This run uses the ASAP7 PDK with modified .lib files. The gates' delay, capacitance and power values were changed, so the results differ from those of the original ASAP7. The other PDK files (.lef, .gds, wire RC) are unchanged.

$ cat src/rtl/asc_pkg.sv
// Shared definitions for the elevator car controller.
// Holds the direction codes, the FSM encoding and the floor-index width helper.
// Pure declarations, no logic and no flow control.
package asc_pkg;

    // Direction codes driven on 'direccion'. 2'b11 is never produced.
    localparam logic [1:0] DIR_PARADO = 2'b00;
    localparam logic [1:0] DIR_SUBE   = 2'b01;
    localparam logic [1:0] DIR_BAJA   = 2'b10;

    // Car sequencer states.
    typedef enum logic [1:0] {
        REPOSO   = 2'd0,
        MOVIENDO = 2'd1,
        PUERTAS  = 2'd2
    } estado_t;

    // Width of a floor index for a building of n floors (at least one bit).
    function automatic int ancho_piso(input int n);
        return (n > 2) ? $clog2(n) : 1;
    endfunction

    // Floor-index width for the default four-floor building.
    localparam int N_PISOS_DEF = 4;
    localparam int PISO_W      = ancho_piso(N_PISOS_DEF);

endpackage

$ cat src/rtl/temporizador_asc.sv
// Loadable down-counter shared by travel and door timing.
// Load takes effect on the next edge; expira is high while enabled and the count is zero.
// No flow control: habilitar gates counting, a load always wins over counting.
module temporizador_asc #(
    parameter int ANCHO = 8
) (
    input  logic             clk,
    input  logic             rst,
    input  logic             cargar,
    input  logic [ANCHO-1:0] valor_carga,
    input  logic             habilitar,
    output logic             expira
);

    logic [ANCHO-1:0] cuenta;

    // Count register: load has priority, otherwise count down and hold at zero.
    always_ff @(posedge clk or posedge rst) begin
        if (rst) begin
            cuenta <= '0;
        end else if (cargar) begin
            cuenta <= valor_carga;
        end else if (habilitar && (cuenta != '0)) begin
            cuenta <= cuenta - 1'b1;
        end
    end

    assign expira = habilitar && (cuenta == '0);

endmodule

$ cat src/rtl/controlador_ascensor.sv
// Per-car SCAN sequencer: latches floor calls, times travel per floor and door dwell.
// All outputs registered; a call is acted on at the same edge that samples it.
// No backpressure; optional ASC_PARADA_EMERGENCIA_EN adds 'parada', which freezes motion and timers.
module controlador_ascensor
    import asc_pkg::*;
#(
    parameter int N_PISOS       = 4,
    parameter int TIEMPO_PISO   = 50_000_000,
    parameter int TIEMPO_PUERTA = 100_000_000
) (
    input  logic                              clk,
    input  logic                              rst,
    input  logic [N_PISOS-1:0]                llamadas,
`ifdef ASC_PARADA_EMERGENCIA_EN
    input  logic                              parada,
`endif
    output logic [ancho_piso(N_PISOS)-1:0]    piso,
    output logic [1:0]                        direccion,
    output logic                              puertas_abiertas,
    output logic [N_PISOS-1:0]                pendientes,
    output logic                              ocupado
);

    localparam int PW    = ancho_piso(N_PISOS);
    localparam int T_MAX = (TIEMPO_PISO > TIEMPO_PUERTA) ? TIEMPO_PISO : TIEMPO_PUERTA;
    localparam int TW    = $clog2(T_MAX);

    // Timer reload values: counting N-1 down to 0 and expiring on the following
    // edge gives exactly N cycles per floor / per door dwell.
    localparam logic [TW-1:0] CARGA_PISO   = TW'(TIEMPO_PISO - 1);
    localparam logic [TW-1:0] CARGA_PUERTA = TW'(TIEMPO_PUERTA - 1);

    estado_t           estado, estado_sig;
    logic [PW-1:0]     piso_sig, piso_adelante;
    logic [1:0]        dir_sig;
    logic [N_PISOS-1:0] pend_nxt, pend_sig;
    logic              hay_arriba, hay_abajo;
    logic              congelado;
    logic              cargar, habilitar, expira;
    logic [TW-1:0]     valor_carga;

`ifdef ASC_PARADA_EMERGENCIA_EN
    assign congelado = parada;
`else
    assign congelado = 1'b0;
`endif

    // New calls merge into the pending set before any decision is taken.
    assign pend_nxt = pendientes | llamadas;

    // The floor the car reaches when the current travel leg completes.
    assign piso_adelante = (direccion == DIR_BAJA) ? (piso - PW'(1)) : (piso + PW'(1));

    // The timer only runs while the car is travelling or the doors are open.
    assign habilitar = !congelado && (estado != REPOSO);

    // Classify pending calls relative to the current floor.
    always_comb begin
        hay_arriba = 1'b0;
        hay_abajo  = 1'b0;
        for (int i = 0; i < N_PISOS; i++) begin
            if (pend_nxt[i] && (i > int'(piso))) hay_arriba = 1'b1;
            if (pend_nxt[i] && (i < int'(piso))) hay_abajo  = 1'b1;
        end
    end

    // Next-state, floor, direction, pending set and timer control.
    always_comb begin
        estado_sig  = estado;
        piso_sig    = piso;
        dir_sig     = direccion;
        pend_sig    = pend_nxt;
        cargar      = 1'b0;
        valor_carga = CARGA_PISO;

        if (congelado) begin
            // Frozen: calls still latch, but a call at an open door is absorbed.
            if (estado == PUERTAS) pend_sig[piso] = 1'b0;
        end else begin
            case (estado)
                REPOSO: begin
                    if (pend_nxt[piso]) begin
                        estado_sig     = PUERTAS;
                        pend_sig[piso] = 1'b0;
                        dir_sig        = DIR_PARADO;
                        cargar         = 1'b1;
                        valor_carga    = CARGA_PUERTA;
                    end else if (hay_arriba) begin
                        estado_sig = MOVIENDO;
                        dir_sig    = DIR_SUBE;
                        cargar     = 1'b1;
                    end else if (hay_abajo) begin
                        estado_sig = MOVIENDO;
                        dir_sig    = DIR_BAJA;
                        cargar     = 1'b1;
                    end
                end

                MOVIENDO: begin
                    if (expira) begin
                        piso_sig = piso_adelante;
                        cargar   = 1'b1;
                        if (pend_nxt[piso_adelante]) begin
                            estado_sig              = PUERTAS;
                            pend_sig[piso_adelante] = 1'b0;
                            valor_carga             = CARGA_PUERTA;
                        end
                    end
                end

                PUERTAS: begin
                    pend_sig[piso] = 1'b0;
                    if (llamadas[piso]) begin
                        // Re-pressing the current floor extends the dwell.
                        cargar      = 1'b1;
                        valor_carga = CARGA_PUERTA;
                    end else if (expira) begin
                        // Keep the current sweep direction if anything lies ahead,
                        // otherwise reverse; idle entry behaves like "up".
                        if ((direccion != DIR_BAJA) && hay_arriba) begin
                            estado_sig = MOVIENDO;
                            dir_sig    = DIR_SUBE;
                            cargar     = 1'b1;
                        end else if (hay_abajo) begin
                            estado_sig = MOVIENDO;
                            dir_sig    = DIR_BAJA;
                            cargar     = 1'b1;
                        end else if (hay_arriba) begin
                            estado_sig = MOVIENDO;
                            dir_sig    = DIR_SUBE;
                            cargar     = 1'b1;
                        end else begin
                            estado_sig = REPOSO;
                            dir_sig    = DIR_PARADO;
                        end
                    end
                end

                default: begin
                    estado_sig = REPOSO;
                    dir_sig    = DIR_PARADO;
                end
            endcase
        end
    end

    // State and output registers; reset puts the car idle at floor 0.
    always_ff @(posedge clk or posedge rst) begin
        if (rst) begin
            estado           <= REPOSO;
            piso             <= '0;
            direccion        <= DIR_PARADO;
            pendientes       <= '0;
            puertas_abiertas <= 1'b0;
            ocupado          <= 1'b0;
        end else begin
            estado           <= estado_sig;
            piso             <= piso_sig;
            direccion        <= dir_sig;
            pendientes       <= pend_sig;
            puertas_abiertas <= (estado_sig == PUERTAS);
            ocupado          <= (estado_sig != REPOSO);
        end
    end

    temporizador_asc #(
        .ANCHO(TW)
    ) u_temporizador (
        .clk        (clk),
        .rst        (rst),
        .cargar     (cargar),
        .valor_carga(valor_carga),
        .habilitar  (habilitar),
        .expira     (expira)
    );

    // A travel leg must always end inside the building: a call lies ahead.
    always_ff @(posedge clk) begin
        if (!rst && (estado == MOVIENDO) && expira) begin
            assert (((direccion == DIR_SUBE) && (int'(piso) < N_PISOS - 1)) ||
                    ((direccion == DIR_BAJA) && (piso != '0)));
        end
    end

endmodule

$ cat config.mk
export PLATFORM = asap7
export DESIGN_NAME = controlador_ascensor
export DESIGN_NICKNAME = d
export VERILOG_FILES = /design/src/rtl/asc_pkg.sv /design/src/rtl/temporizador_asc.sv /design/src/rtl/controlador_ascensor.sv
export SDC_FILE = /design/constraint.sdc
export NUM_CORES = 1
export LEC_CHECK = 0
export BC_NLDM_LIB_FILES = /design/modified/asap7sc7p5t_AO_RVT_FF_nldm_211120.lib /design/modified/asap7sc7p5t_INVBUF_RVT_FF_nldm_220122.lib /design/modified/asap7sc7p5t_OA_RVT_FF_nldm_211120.lib /design/modified/asap7sc7p5t_SIMPLE_RVT_FF_nldm_211120.lib /design/modified/asap7sc7p5t_SEQ_RVT_FF_nldm_220123.lib
export BUFFER_PORTS_ARGS = -buffer_cell BUFx2_ASAP7_75t_R
export CORE_MARGIN = 2
export CORE_UTILIZATION = 55
export CORNER = BC
export CTS_BUF_LIST = BUFx4_ASAP7_75t_R BUFx8_ASAP7_75t_R
export CTS_CLUSTER_DIAMETER = 20
export CTS_CLUSTER_SIZE = 8
export DETAILED_ROUTE_END_ITERATION = 10
export GPL_TIMING_DRIVEN = 0
export PLACE_DENSITY = 0.89
export SLEW_MARGIN = 0
export SYNTH_ARGS = -nofsm -noshare
export SYNTH_HDL_FRONTEND = slang
export SYNTH_SLANG_ARGS = --single-unit
$ cat constraint.sdc
# times in ps, capacitances in fF
create_clock -name clk -period 230 [get_ports clk]
set_clock_uncertainty 15 [all_clocks]
set_input_delay 11.5 -clock clk [delete_from_list [all_inputs] [get_ports clk]]
set_output_delay 11.5 -clock clk [all_outputs]
set_load 0.5 [all_outputs]
$ cat asap7_excerpts/config.mk
# From asap7/config.mk (excerpt)
# A value set with ?= is a default, which the design's own settings replace.
export DONT_USE_CELLS          = *x1p*_ASAP7* *xp*_ASAP7*
export DONT_USE_CELLS          += SDF* ICG*
export MIN_ROUTING_LAYER       ?= M2
export MIN_CLK_ROUTING_LAYER   ?= M4
export MAX_ROUTING_LAYER       ?= M7
$ cat asap7_excerpts/tech.lef
# From asap7/lef/asap7_tech_1x_201209.lef (excerpt)
LAYER M1
  TYPE ROUTING ;
  DIRECTION VERTICAL ;
  PITCH 0.036 ;
  WIDTH 0.018 ;
END M1
LAYER M2
  TYPE ROUTING ;
  DIRECTION HORIZONTAL ;
  WIDTH 0.018 ;
  PITCH 0.045 0.036 ;
END M2
LAYER M3
  TYPE ROUTING ;
  DIRECTION VERTICAL ;
  PITCH 0.036 ;
  WIDTH 0.018 ;
END M3
LAYER M4
  TYPE ROUTING ;
  DIRECTION HORIZONTAL ;
  PITCH 0.048 ;
  WIDTH 0.024 ;
END M4
LAYER M5
  TYPE ROUTING ;
  DIRECTION VERTICAL ;
  PITCH 0.048 ;
  WIDTH 0.024 ;
END M5
LAYER M6
  TYPE ROUTING ;
  DIRECTION HORIZONTAL ;
  PITCH 0.064 ;
  WIDTH 0.032 ;
END M6
LAYER M7
  TYPE ROUTING ;
  DIRECTION VERTICAL ;
  PITCH 0.064 ;
  WIDTH 0.032 ;
  TYPE ROUTING ;
  DIRECTION VERTICAL ;
END M7
# From asap7/lef/asap7sc7p5t_28_R_1x_220121a.lef (excerpt)
SITE asap7sc7p5t
  CLASS CORE ;
  SIZE 0.054 BY 0.270 ;
END asap7sc7p5t
$ cat asap7_excerpts/setRC.tcl
# From asap7/setRC.tcl (excerpt)
# Resistance in kohm and capacitance in fF, per um of wire. Final timing uses extracted values instead.
set_layer_rc -layer M2 -resistance 4.62311E-02 -capacitance 1.84542E-01
set_layer_rc -layer M3 -resistance 3.63251E-02 -capacitance 1.53955E-01
set_layer_rc -layer M4 -resistance 2.03083E-02 -capacitance 1.89434E-01
set_layer_rc -layer M5 -resistance 1.93005E-02 -capacitance 1.71593E-01
set_layer_rc -layer M6 -resistance 1.18619E-02 -capacitance 1.76146E-01
set_layer_rc -layer M7 -resistance 1.25311E-02 -capacitance 1.47030E-01
set_wire_rc -signal -resistance 3.23151E-02 -capacitance 1.73323E-01
set_wire_rc -clock -resistance 5.13971E-02 -capacitance 1.44549E-01
$ cat asap7_excerpts/modified/cells.lib
/* modified .lib (not the original values) */
/* Excerpt of the modified library that the flow read. Cells: for some kinds of gate, the type with
   the most instances after synthesis. It also covers part of the worst setup path after synthesis.
   Delay tables are given for some arcs of that path, cut to the rows and columns near its slews and
   loads. Where several tables fit an arc's edges, the slowest sets its delay; tables that set no
   delay on this path are left out. Further tables are examples, with their first few index points
   only. All files have the units and conditions of the first. Other cells, attributes and tables
   are omitted. */
/* /design/modified/asap7sc7p5t_AO_RVT_FF_nldm_211120.lib (modified) */
library (asap7sc7p5t_AO_RVT_FF_nldm_211120) {
  delay_model : table_lookup;
  capacitive_load_unit (1,ff);
  leakage_power_unit : "1pW";
  time_unit : "1ps";
  voltage_unit : "1V";
  input_threshold_pct_fall : 50;
  input_threshold_pct_rise : 50;
  nom_voltage : 0.77;
  output_threshold_pct_fall : 50;
  output_threshold_pct_rise : 50;
  slew_lower_threshold_pct_fall : 10;
  slew_lower_threshold_pct_rise : 10;
  slew_upper_threshold_pct_fall : 90;
  slew_upper_threshold_pct_rise : 90;
  lu_table_template (delay_template_7x7_x1) {
    variable_1 : input_net_transition;
    variable_2 : total_output_net_capacitance;
  }
  cell (AO21x1_ASAP7_75t_R) {
    area : 0.08748;
    leakage_power () {
      value : 74.6337;
    }
    pin (Y) {
      direction : output;
      function : "(A1 * A2) + (B)";
      max_capacitance : 46.08;
    }
    pin (A1) {
      direction : input;
      capacitance : 0.663409;
    }
    pin (A2) {
      direction : input;
      capacitance : 0.678565;
    }
    pin (B) {
      direction : input;
      capacitance : 0.678875;
    }
  }
  cell (AOI211x1_ASAP7_75t_R) {
    area : 0.17496;
    pin (Y) {
      direction : output;
      function : "(!A1 * !B * !C) + (!A2 * !B * !C)";
      max_capacitance : 46.08;
      timing () {
        related_pin : "C";
        timing_sense : negative_unate;
        timing_type : combinational;
        when : "(!A1 * A2 * !B)";
        cell_fall (delay_template_7x7_x1) {
          index_1 ("20, 40, 80");
          index_2 ("5.76, 11.52, 23.04");
          values ( \
            "19.7813, 31.3526, 54.4517", \
            "25.0704, 36.875, 60.019", \
            "32.7471, 47.5621, 71.4334" \
          );
        }
      }
    }
    pin (A1) {
      direction : input;
      capacitance : 0.979874;
    }
    pin (A2) {
      direction : input;
      capacitance : 1.06679;
    }
    pin (B) {
      direction : input;
      capacitance : 1.04333;
    }
    pin (C) {
      direction : input;
      capacitance : 1.13386;
    }
  }
}
/* /design/modified/asap7sc7p5t_INVBUF_RVT_FF_nldm_220122.lib (modified) */
library (asap7sc7p5t_INVBUF_RVT_FF_nldm_211120) {
  lu_table_template (delay_template_7x7_x1) {
    variable_1 : input_net_transition;
    variable_2 : total_output_net_capacitance;
  }
  cell (BUFx3_ASAP7_75t_R) {
    area : 0.08748;
    pin (Y) {
      direction : output;
      function : "A";
      max_capacitance : 92.16;
      timing () {
        related_pin : "A";
        timing_sense : positive_unate;
        timing_type : combinational;
        cell_fall (delay_template_7x7_x1) {
          index_1 ("20, 40");
          index_2 ("5.76, 11.52");
          values ( \
            "22.6797, 27.829", \
            "27.8506, 33.1012" \
          );
        }
      }
    }
    pin (A) {
      direction : input;
      capacitance : 0.880762;
    }
  }
  cell (BUFx6f_ASAP7_75t_R) {
    area : 0.1458;
    leakage_power () {
      value : 383.567;
    }
    pin (Y) {
      direction : output;
      function : "A";
      max_capacitance : 184.32;
    }
    pin (A) {
      direction : input;
      capacitance : 1.69311;
    }
  }
  cell (INVx1_ASAP7_75t_R) {
    area : 0.04374;
    leakage_power () {
      value : 37.8348;
    }
    pin (Y) {
      direction : output;
      function : "!A";
      max_capacitance : 46.08;
      timing () {
        related_pin : "A";
        timing_sense : negative_unate;
        timing_type : combinational;
        cell_rise (delay_template_7x7_x1) {
          index_1 ("5, 10");
          index_2 ("0.72, 1.44");
          values ( \
            "3.1918, 4.40543", \
            "4.1001, 5.43889" \
          );
        }
      }
    }
    pin (A) {
      direction : input;
      capacitance : 0.875156;
    }
  }
}
/* /design/modified/asap7sc7p5t_OA_RVT_FF_nldm_211120.lib (modified) */
library (asap7sc7p5t_OA_RVT_FF_nldm_211120) {
  lu_table_template (delay_template_7x7_x1) {
    variable_1 : input_net_transition;
    variable_2 : total_output_net_capacitance;
  }
  cell (OA21x2_ASAP7_75t_R) {
    area : 0.10206;
    leakage_power () {
      value : 190.613;
    }
    pin (Y) {
      direction : output;
      function : "(A1 * B) + (A2 * B)";
      max_capacitance : 92.16;
    }
    pin (A1) {
      direction : input;
      capacitance : 0.661642;
    }
    pin (A2) {
      direction : input;
      capacitance : 0.693884;
    }
    pin (B) {
      direction : input;
      capacitance : 0.680863;
    }
  }
  cell (OAI22x1_ASAP7_75t_R) {
    area : 0.1458;
    pin (Y) {
      direction : output;
      function : "(!A1 * !A2) + (!B1 * !B2)";
      max_capacitance : 46.08;
      timing () {
        related_pin : "A2";
        timing_sense : negative_unate;
        timing_type : combinational;
        when : "(!A1 * B1 * !B2)";
        cell_rise (delay_template_7x7_x1) {
          index_1 ("20, 40");
          index_2 ("2.88, 5.76, 11.52");
          values ( \
            "15.856, 22.5019, 35.6313", \
            "20.4264, 28.1095, 41.3737" \
          );
        }
      }
    }
    pin (A1) {
      direction : input;
      capacitance : 1.28147;
    }
    pin (A2) {
      direction : input;
      capacitance : 1.42865;
    }
    pin (B1) {
      direction : input;
      capacitance : 1.1817;
    }
    pin (B2) {
      direction : input;
      capacitance : 1.33671;
    }
  }
}
/* /design/modified/asap7sc7p5t_SIMPLE_RVT_FF_nldm_211120.lib (modified) */
library (asap7sc7p5t_SIMPLE_RVT_FF_nldm_250407) {
  lu_table_template (delay_template_7x7) {
    variable_1 : input_net_transition;
    variable_2 : total_output_net_capacitance;
  }
  power_lut_template (power_template_7x7) {
    variable_1 : input_transition_time;
    variable_2 : total_output_net_capacitance;
  }
  cell (AND3x1_ASAP7_75t_R) {
    area : 0.08748;
    cell_leakage_power : 97.3683;
    leakage_power () {
      value : 97.3683;
    }
    pin (Y) {
      direction : output;
      function : "(A * B * C)";
      max_capacitance : 46.08;
      internal_power () {
        related_pin : "C";
        rise_power (power_template_7x7) {
          index_1 ("5, 10, 20");
          index_2 ("0.72, 1.44");
          values ( \
            "0.655446, 0.673246", \
            "0.636119, 0.653727", \
            "0.618187, 0.629706" \
          );
        }
      }
    }
    pin (A) {
      direction : input;
      capacitance : 0.666388;
    }
    pin (B) {
      direction : input;
      capacitance : 0.624696;
    }
    pin (C) {
      direction : input;
      capacitance : 0.658325;
    }
  }
  cell (AND4x1_ASAP7_75t_R) {
    area : 0.10206;
    pin (Y) {
      direction : output;
      function : "(A * B * C * D)";
      max_capacitance : 46.08;
      timing () {
        related_pin : "A";
        timing_sense : positive_unate;
        timing_type : combinational;
        cell_fall (delay_template_7x7) {
          index_1 ("5, 10, 20");
          index_2 ("0.72, 1.44, 2.88");
          values ( \
            "8.50955, 10.0796, 12.9416", \
            "9.85255, 11.4238, 14.2935", \
            "11.8896, 13.5207, 16.4335" \
          );
        }
      }
    }
    pin (A) {
      direction : input;
      capacitance : 0.670742;
    }
    pin (B) {
      direction : input;
      capacitance : 0.626136;
    }
    pin (C) {
      direction : input;
      capacitance : 0.624353;
    }
    pin (D) {
      direction : input;
      capacitance : 0.642657;
    }
  }
  cell (NAND2x1_ASAP7_75t_R) {
    area : 0.08748;
    cell_leakage_power : 62.0694;
    leakage_power () {
      value : 62.0694;
    }
    pin (Y) {
      direction : output;
      function : "(!A) + (!B)";
      max_capacitance : 46.08;
    }
    pin (A) {
      direction : input;
      capacitance : 1.03582;
    }
    pin (B) {
      direction : input;
      capacitance : 1.03733;
    }
  }
  cell (NAND2x2_ASAP7_75t_R) {
    area : 0.1458;
    pin (Y) {
      direction : output;
      function : "(!A) + (!B)";
      max_capacitance : 92.16;
      timing () {
        related_pin : "A";
        timing_sense : negative_unate;
        timing_type : combinational;
        cell_rise (delay_template_7x7) {
          index_1 ("20, 40");
          index_2 ("1.44, 2.88");
          values ( \
            "13.57, 16.2669", \
            "18.1789, 21.6474" \
          );
        }
      }
    }
    pin (A) {
      direction : input;
      capacitance : 2.01513;
    }
    pin (B) {
      direction : input;
      capacitance : 2.13289;
    }
  }
  cell (NOR2x1_ASAP7_75t_R) {
    area : 0.08748;
    cell_leakage_power : 37.157;
    leakage_power () {
      value : 37.157;
    }
    pin (Y) {
      direction : output;
      function : "(!A * !B)";
      max_capacitance : 46.08;
      timing () {
        related_pin : "A";
        timing_sense : negative_unate;
        timing_type : combinational;
        cell_rise (delay_template_7x7) {
          index_1 ("5, 10, 20");
          index_2 ("0.72, 1.44, 2.88");
          values ( \
            "5.4229, 6.93272, 9.88574", \
            "6.39697, 7.95498, 10.9228", \
            "7.65188, 9.50947, 12.8072" \
          );
        }
      }
    }
    pin (A) {
      direction : input;
      capacitance : 1.35091;
    }
    pin (B) {
      direction : input;
      capacitance : 1.3692;
    }
  }
  cell (OR3x1_ASAP7_75t_R) {
    area : 0.08748;
    cell_leakage_power : 82.9996;
    leakage_power () {
      value : 82.9996;
    }
    pin (Y) {
      direction : output;
      function : "(A) + (B) + (C)";
      max_capacitance : 46.08;
    }
    pin (A) {
      direction : input;
      capacitance : 0.679843;
    }
    pin (B) {
      direction : input;
      capacitance : 0.637714;
    }
    pin (C) {
      direction : input;
      capacitance : 0.672119;
    }
  }
  cell (OR4x1_ASAP7_75t_R) {
    area : 0.10206;
    pin (Y) {
      direction : output;
      function : "(A) + (B) + (C) + (D)";
      max_capacitance : 46.08;
      timing () {
        related_pin : "D";
        timing_sense : positive_unate;
        timing_type : combinational;
        cell_fall (delay_template_7x7) {
          index_1 ("5, 10");
          index_2 ("2.88, 5.76");
          values ( \
            "36.0377, 44.6744", \
            "36.8965, 45.5325" \
          );
        }
      }
    }
    pin (A) {
      direction : input;
      capacitance : 0.683207;
    }
    pin (B) {
      direction : input;
      capacitance : 0.638191;
    }
    pin (C) {
      direction : input;
      capacitance : 0.636827;
    }
    pin (D) {
      direction : input;
      capacitance : 0.655661;
    }
  }
  cell (TIEHIx1_ASAP7_75t_R) {
    area : 0.04374;
    cell_leakage_power : 0.847549;
    leakage_power () {
      value : 0.847549;
    }
    pin (H) {
      direction : output;
      function : "1";
    }
  }
  cell (XOR2x2_ASAP7_75t_R) {
    area : 0.16038;
    cell_leakage_power : 119.867;
    leakage_power () {
      value : 119.867;
    }
    pin (Y) {
      direction : output;
      function : "(A * !B) + (!A * B)";
      max_capacitance : 92.16;
      timing () {
        related_pin : "A";
        timing_sense : non_unate;
        timing_type : combinational;
        cell_rise (delay_template_7x7) {
          index_1 ("5, 10");
          index_2 ("1.44, 2.88");
          values ( \
            "19.2461, 21.4001", \
            "20.4687, 22.6261" \
          );
        }
      }
      internal_power () {
        related_pin : "B";
        rise_power (power_template_7x7) {
          index_1 ("5, 10, 20");
          index_2 ("1.44, 2.88");
          values ( \
            "2.55977, 2.5865", \
            "2.53553, 2.56766", \
            "2.5218, 2.55195" \
          );
        }
      }
    }
    pin (A) {
      direction : input;
      capacitance : 1.35432;
    }
    pin (B) {
      direction : input;
      capacitance : 1.47117;
    }
  }
}
/* /design/modified/asap7sc7p5t_SEQ_RVT_FF_nldm_220123.lib (modified) */
library (asap7sc7p5t_SEQ_RVT_FF_nldm_220123) {
  lu_table_template (delay_template_7x7) {
    variable_1 : input_net_transition;
    variable_2 : total_output_net_capacitance;
  }
  power_lut_template (passive_power_template_7x1) {
    variable_1 : input_transition_time;
  }
  cell (DFFASRHQNx1_ASAP7_75t_R) {
    area : 0.37908;
    leakage_power () {
      value : 171.604;
    }
    pin (QN) {
      direction : output;
      function : "IQN";
      max_capacitance : 46.08;
      timing () {
        related_pin : "CLK";
        timing_sense : non_unate;
        timing_type : rising_edge;
        cell_fall (delay_template_7x7) {
          index_1 ("5, 10");
          index_2 ("2.88, 5.76");
          values ( \
            "49.562, 59.7733", \
            "51.1922, 61.4004" \
          );
        }
      }
    }
    pin (CLK) {
      direction : input;
      capacitance : 0.518247;
      internal_power () {
        when : "(!D * !RESETN * !SETN * !QN)";
        rise_power (passive_power_template_7x1) {
          index_1 ("5, 10");
          values ( \
            "0.43485, 0.428558" \
          );
        }
      }
    }
    pin (D) {
      direction : input;
      capacitance : 0.642132;
    }
    pin (RESETN) {
      direction : input;
      capacitance : 0.826996;
    }
    pin (SETN) {
      direction : input;
      capacitance : 1.19939;
    }
    ff (IQN,IQNN) {
      clear : "!SETN";
      clocked_on : "CLK";
      next_state : "!D";
      preset : "!RESETN";
    }
  }
}
The following results are with the modified .lib, not the original.
Cells and area after synthesis, for the excerpt's cell types

Instances and area:

| cell type        | number | total area (µm²) |
|---|---|---|
| DFFASRHQNx1      | 38     | 14.405 |
| AND3x1           | 25     | 2.187 |
| NAND2x1          | 20     | 1.750 |
| INVx1            | 19     | 0.831 |
| NAND2x2          | 14     | 2.041 |
| AND4x1           | 14     | 1.429 |
| XOR2x2           | 13     | 2.085 |
| AO21x1           | 9      | 0.787 |
| OR3x1            | 9      | 0.787 |
| OA21x2           | 8      | 0.816 |
| NOR2x1           | 5      | 0.437 |
| BUFx6f           | 4      | 0.583 |
| AOI211x1         | 3      | 0.525 |
| OAI22x1          | 2      | 0.292 |
| OR4x1            | 2      | 0.204 |
| BUFx3            | 2      | 0.175 |
| TIEHIx1          | 1      | 0.044 |
| other types (23) | 74     | 9.331 |
| total            | 262    | 38.710 |

Worst setup path after synthesis, arc by arc

No wires, ideal clock.

Path kind: reg-to-reg
Launch clock arrival: 0.0 ps

Arcs:

| cell type   | arc       | edge in and out | input transition (ps) | fanout | load capacitance (fF) | arc delay (ps) |
|---|---|---|---|---|---|---|
| DFFASRHQNx1 | CLK to QN | rise to fall    | 0.0                   | 3      | 4.04                  | 52.1 |
| BUFx3       | A to Y    | fall to fall    | 34.3                  | 10     | 6.58                  | 27.1 |
| AND4x1      | A to Y    | fall to fall    | 15.9                  | 1      | 0.66                  | 10.9 |
| OR4x1       | D to Y    | fall to fall    | 5.3                   | 5      | 4.38                  | 40.6 |
| OAI22x1     | A2 to Y   | fall to rise    | 30.3                  | 3      | 3.57                  | 19.9 |
| AOI211x1    | C to Y    | rise to fall    | 31.9                  | 10     | 8.69                  | 28.9 |
| BUFx6f      | A to Y    | fall to fall    | 75.2                  | 10     | 16.95                 | 36.0 |
| NAND2x2     | A to Y    | fall to rise    | 21.1                  | 1      | 0.64                  | 12.3 |

Arrival time: 227.8 ps
Data required time: 199.0 ps
Setup slack: -28.8 ps

The following results are with the modified .lib, not the original.
==> results.cfg <==
[die]
design.core.area_um2 = 67.4
die_area_um2 = 153
die_h_um = 12.4
core.rowCount = 30
num_io_pins = 16
die_w_um = 12.4
start_util = 0.575

[clock_tree]
clk_latency_ps = 47
clk_path_buf_depth = 2
cts_tree = done
root_buffer = BUFx4
clk_pin_slew_ps = 18
clock_sinks = 38
numCtsBuffers = 5
htree_num_levels = 2

[finish]
post-route-util = 0.732
antenna_cells = 0
fillCellCount = 297
stdcell_count = 435
final_cell_mix = BUFx3, DFFASRHQNx1, TIEHIx1
drive_above_1_share = 0.459
regArea_um2 = 14.4
syn_to_final_growth_pct = 27.3
nets = 380
fin_area_um2 = 49.3
multiInputGateArea_um2 = 23.1

[sta]
finalHoldViolCount = 0
max_slew_margin = 0.525
timing.final.crit_share = 1.09
tightest_slew_ps = 152
setup_ws_ps = -20.0
fin_tns_setup_ps = -499
finalSetupViolations = 33
rsz0062_at_grt = true
max_freq_ghz = 4.00
drv_slew = 0
min_period_ps = 250

[critical_path]
crit_required_ps = 248
cp_top_family = buffers and inverters
cp-start-kind = flop
cp_slowest_cell = DFFASRHQNx1
endpoint_kind = flop
cp.buffers_inverters = 4
critical_path.most_common_cell = BUFx6f
critPathKind = flop to flop
cp.arrival_ps = 268
cp_cell_sequence = BUFx6f, BUFx6f, NAND2x2, OA211x2, AO21x2, OAI22x1, AOI211x1, BUFx6f, BUFx3, NAND2x2
path_max_fanout = 8
slowest_delay_ps = 49

[route]
dr.pass1.iters = 4
vias = 3091
drt_wl_total_um = 861
drc = 0
via_per_inst = 7.11
wl_per_cell_um = 1.98
antenna_left = 0
first_iter_violations = 117

[power_and_ir_drop]
peakVddDrop_mv = 3.38
power.total_uw = 547
p_per_area_nw_per_um2 = 11100
leakage_nw = 37.8

[logic_synthesis]
syn_area_um2 = 38.7
synth.avg_cell_area_um2 = 0.148
syn-instance-count = 262
synth_cell_type_count = 40
synth_seq_cells = 38
seq_area_frac_synth = 0.372
ys_warn_count = 1

[run]
cap_violations = 0

[status]
violations = setup timing
status = finished with violations

[hold_path]
worstHoldPathType = input port to flop

[placement]
postPlaceCellArea_um2 = 43.3
place_inst = 374
portBuffers = 15
gp_congestion = 0.598
dp_hpwl_um = 525

[grt]
grtUsageTotal = 0.0652
grt_first_pass_wirelength_um = 1320
grt_pass1_vias = 2785
grt_max_degree = 39
grt_overflow = 0
## state kept, by name, indices dropped and copies added, names as in the netlist
register               count
u_temporizador.cuenta     27
pendientes                 4
direccion                  2
estado                     2
piso                       2
ocupado                    1
## cell families (layout without fill, tap and decap cells)
logic type                Yosys count  count (layout)  share of synthesized area
other                               1              38                    0.00113
and+or+nand+nor                   119             119                      0.312
AOI/OAI and AO/OA                  54              55                      0.174
DFF                                38              38                      0.372
buffers and inverters              27             102                     0.0452
xor gates and xnor gates           23              23                     0.0957
## cell type report
type	count	area share
inverter	20	0.0192
buffer	6	0.0151
timing repair buffer	68	0.119
tap	60	0.0355
clock buffer	7	0.0160
tie	38	0.0337
multi-input combinational	197	0.468
clock inverter	1	0.00118
sequential	38	0.292
## path summary, 6_finish.rpt
kind / from / endpoint / slack, ps / cells after the start
worst max-delay path: piso[0] / u_temporizador.cuenta[0] / -20 / 10
min in group asynchronous: rst / u_temporizador.cuenta[21] / 6 / 4
worst min register to register: u_temporizador.cuenta[26] / u_temporizador.cuenta[26] / 31 / 1
max in group asynchronous: rst / piso[1] / 163 / 4
worst min-delay path: llamadas[2] / pendientes[2] / 4 / 5
worst max register to register: piso[0] / u_temporizador.cuenta[0] / -20 / 10
## timing repair
| action | 4_1_cts | 5_1_grt |
|---|---|---|
| setup buffers | 24 | 16 |
| cloned | 3 | 0 |
| setup endpoints to repair | 35 | 35 |
| gates resized for setup | 11 | 8 |
| hold buffers | 11 | 0 |
| hold endpoints to repair | 42 | 0 |
| pin swaps | 13 | 12 |
## synth_stat cells
cell type / n / share of area
DFFASRHQNx1: 38 / 0.37
AND3x1: 25 / 0.056
NAND2x1: 20 / 0.045
INVx1: 19 / 0.021
AND2x2: 15 / 0.034
AND4x1: 14 / 0.037
NAND2x2: 14 / 0.053
XOR2x2: 13 / 0.054
AO21x1: 9 / 0.020
OR3x1: 9 / 0.020
XNOR2x2: 9 / 0.037
OA21x2: 8 / 0.021
OA211x2: 6 / 0.018
NOR2x1: 5 / 0.011
AND5x1: 4 / 0.012
AO32x1: 4 / 0.012
AOI22x1: 4 / 0.015
BUFx6f: 4 / 0.015
OAI21x1: 4 / 0.012
OR2x2: 4 / 0.0090
AND2x4: 3 / 0.011
AO21x2: 3 / 0.0079
AOI211x1: 3 / 0.014
AOI21x1: 3 / 0.0090
AO211x2: 2 / 0.012
AO22x1: 2 / 0.0068
BUFx3: 2 / 0.0045
OA22x2: 2 / 0.0075
OAI22x1: 2 / 0.0075
OR4x1: 2 / 0.0053
AND3x2: 1 / 0.0026
AND4x2: 1 / 0.0030
AND5x2: 1 / 0.0075
AOI221x1: 1 / 0.0053
BUFx2: 1 / 0.0019
INVx4: 1 / 0.0023
NAND3x1: 1 / 0.0041
OA31x2: 1 / 0.0056
TIEHIx1: 1 / 0.0011
XNOR2x1: 1 / 0.0045
## per-stage QoR
stage | setup WS (ps) | hold WS (ps)
final | -20.0 | 4.44
after CTS | -18.4 | 0.331
after floorplan | -22.8 | -1.16
after global routing | -25.8 | 3.36
after global placement | -40.5 | 14.4
after detailed placement | -42.2 | 14.6
## worst reg2reg max path: cells and delay by family (launching register included)
kind | cells | stage delay [ps]
buffers and inverters | 4 | 87
and+or+nand+nor | 2 | 17
AOI/OAI and AO/OA | 4 | 69
DFF | 1 | 49
## per-layer routing
metal	vias to the layer above	track usage	routed length, um
M1	1115	-	-
M2	1693	0.138	267
M3	257	0.144	477
M4	26	0.0149	96
M5	0	0.0182	19
M6	0	0	0
M7	-	0	0
## power breakdown
part | internal (mW) | leakage [nW] | total [mW] | switching [mW]
Combinational | 0.0491 | 32.8 | 0.0916 | 0.0425
Sequential | 0.259 | 4.11 | 0.267 | 0.00794
Clock | 0.102 | 0.933 | 0.188 | 0.0866
No activity file was read; power rests on OpenSTA's default activity.
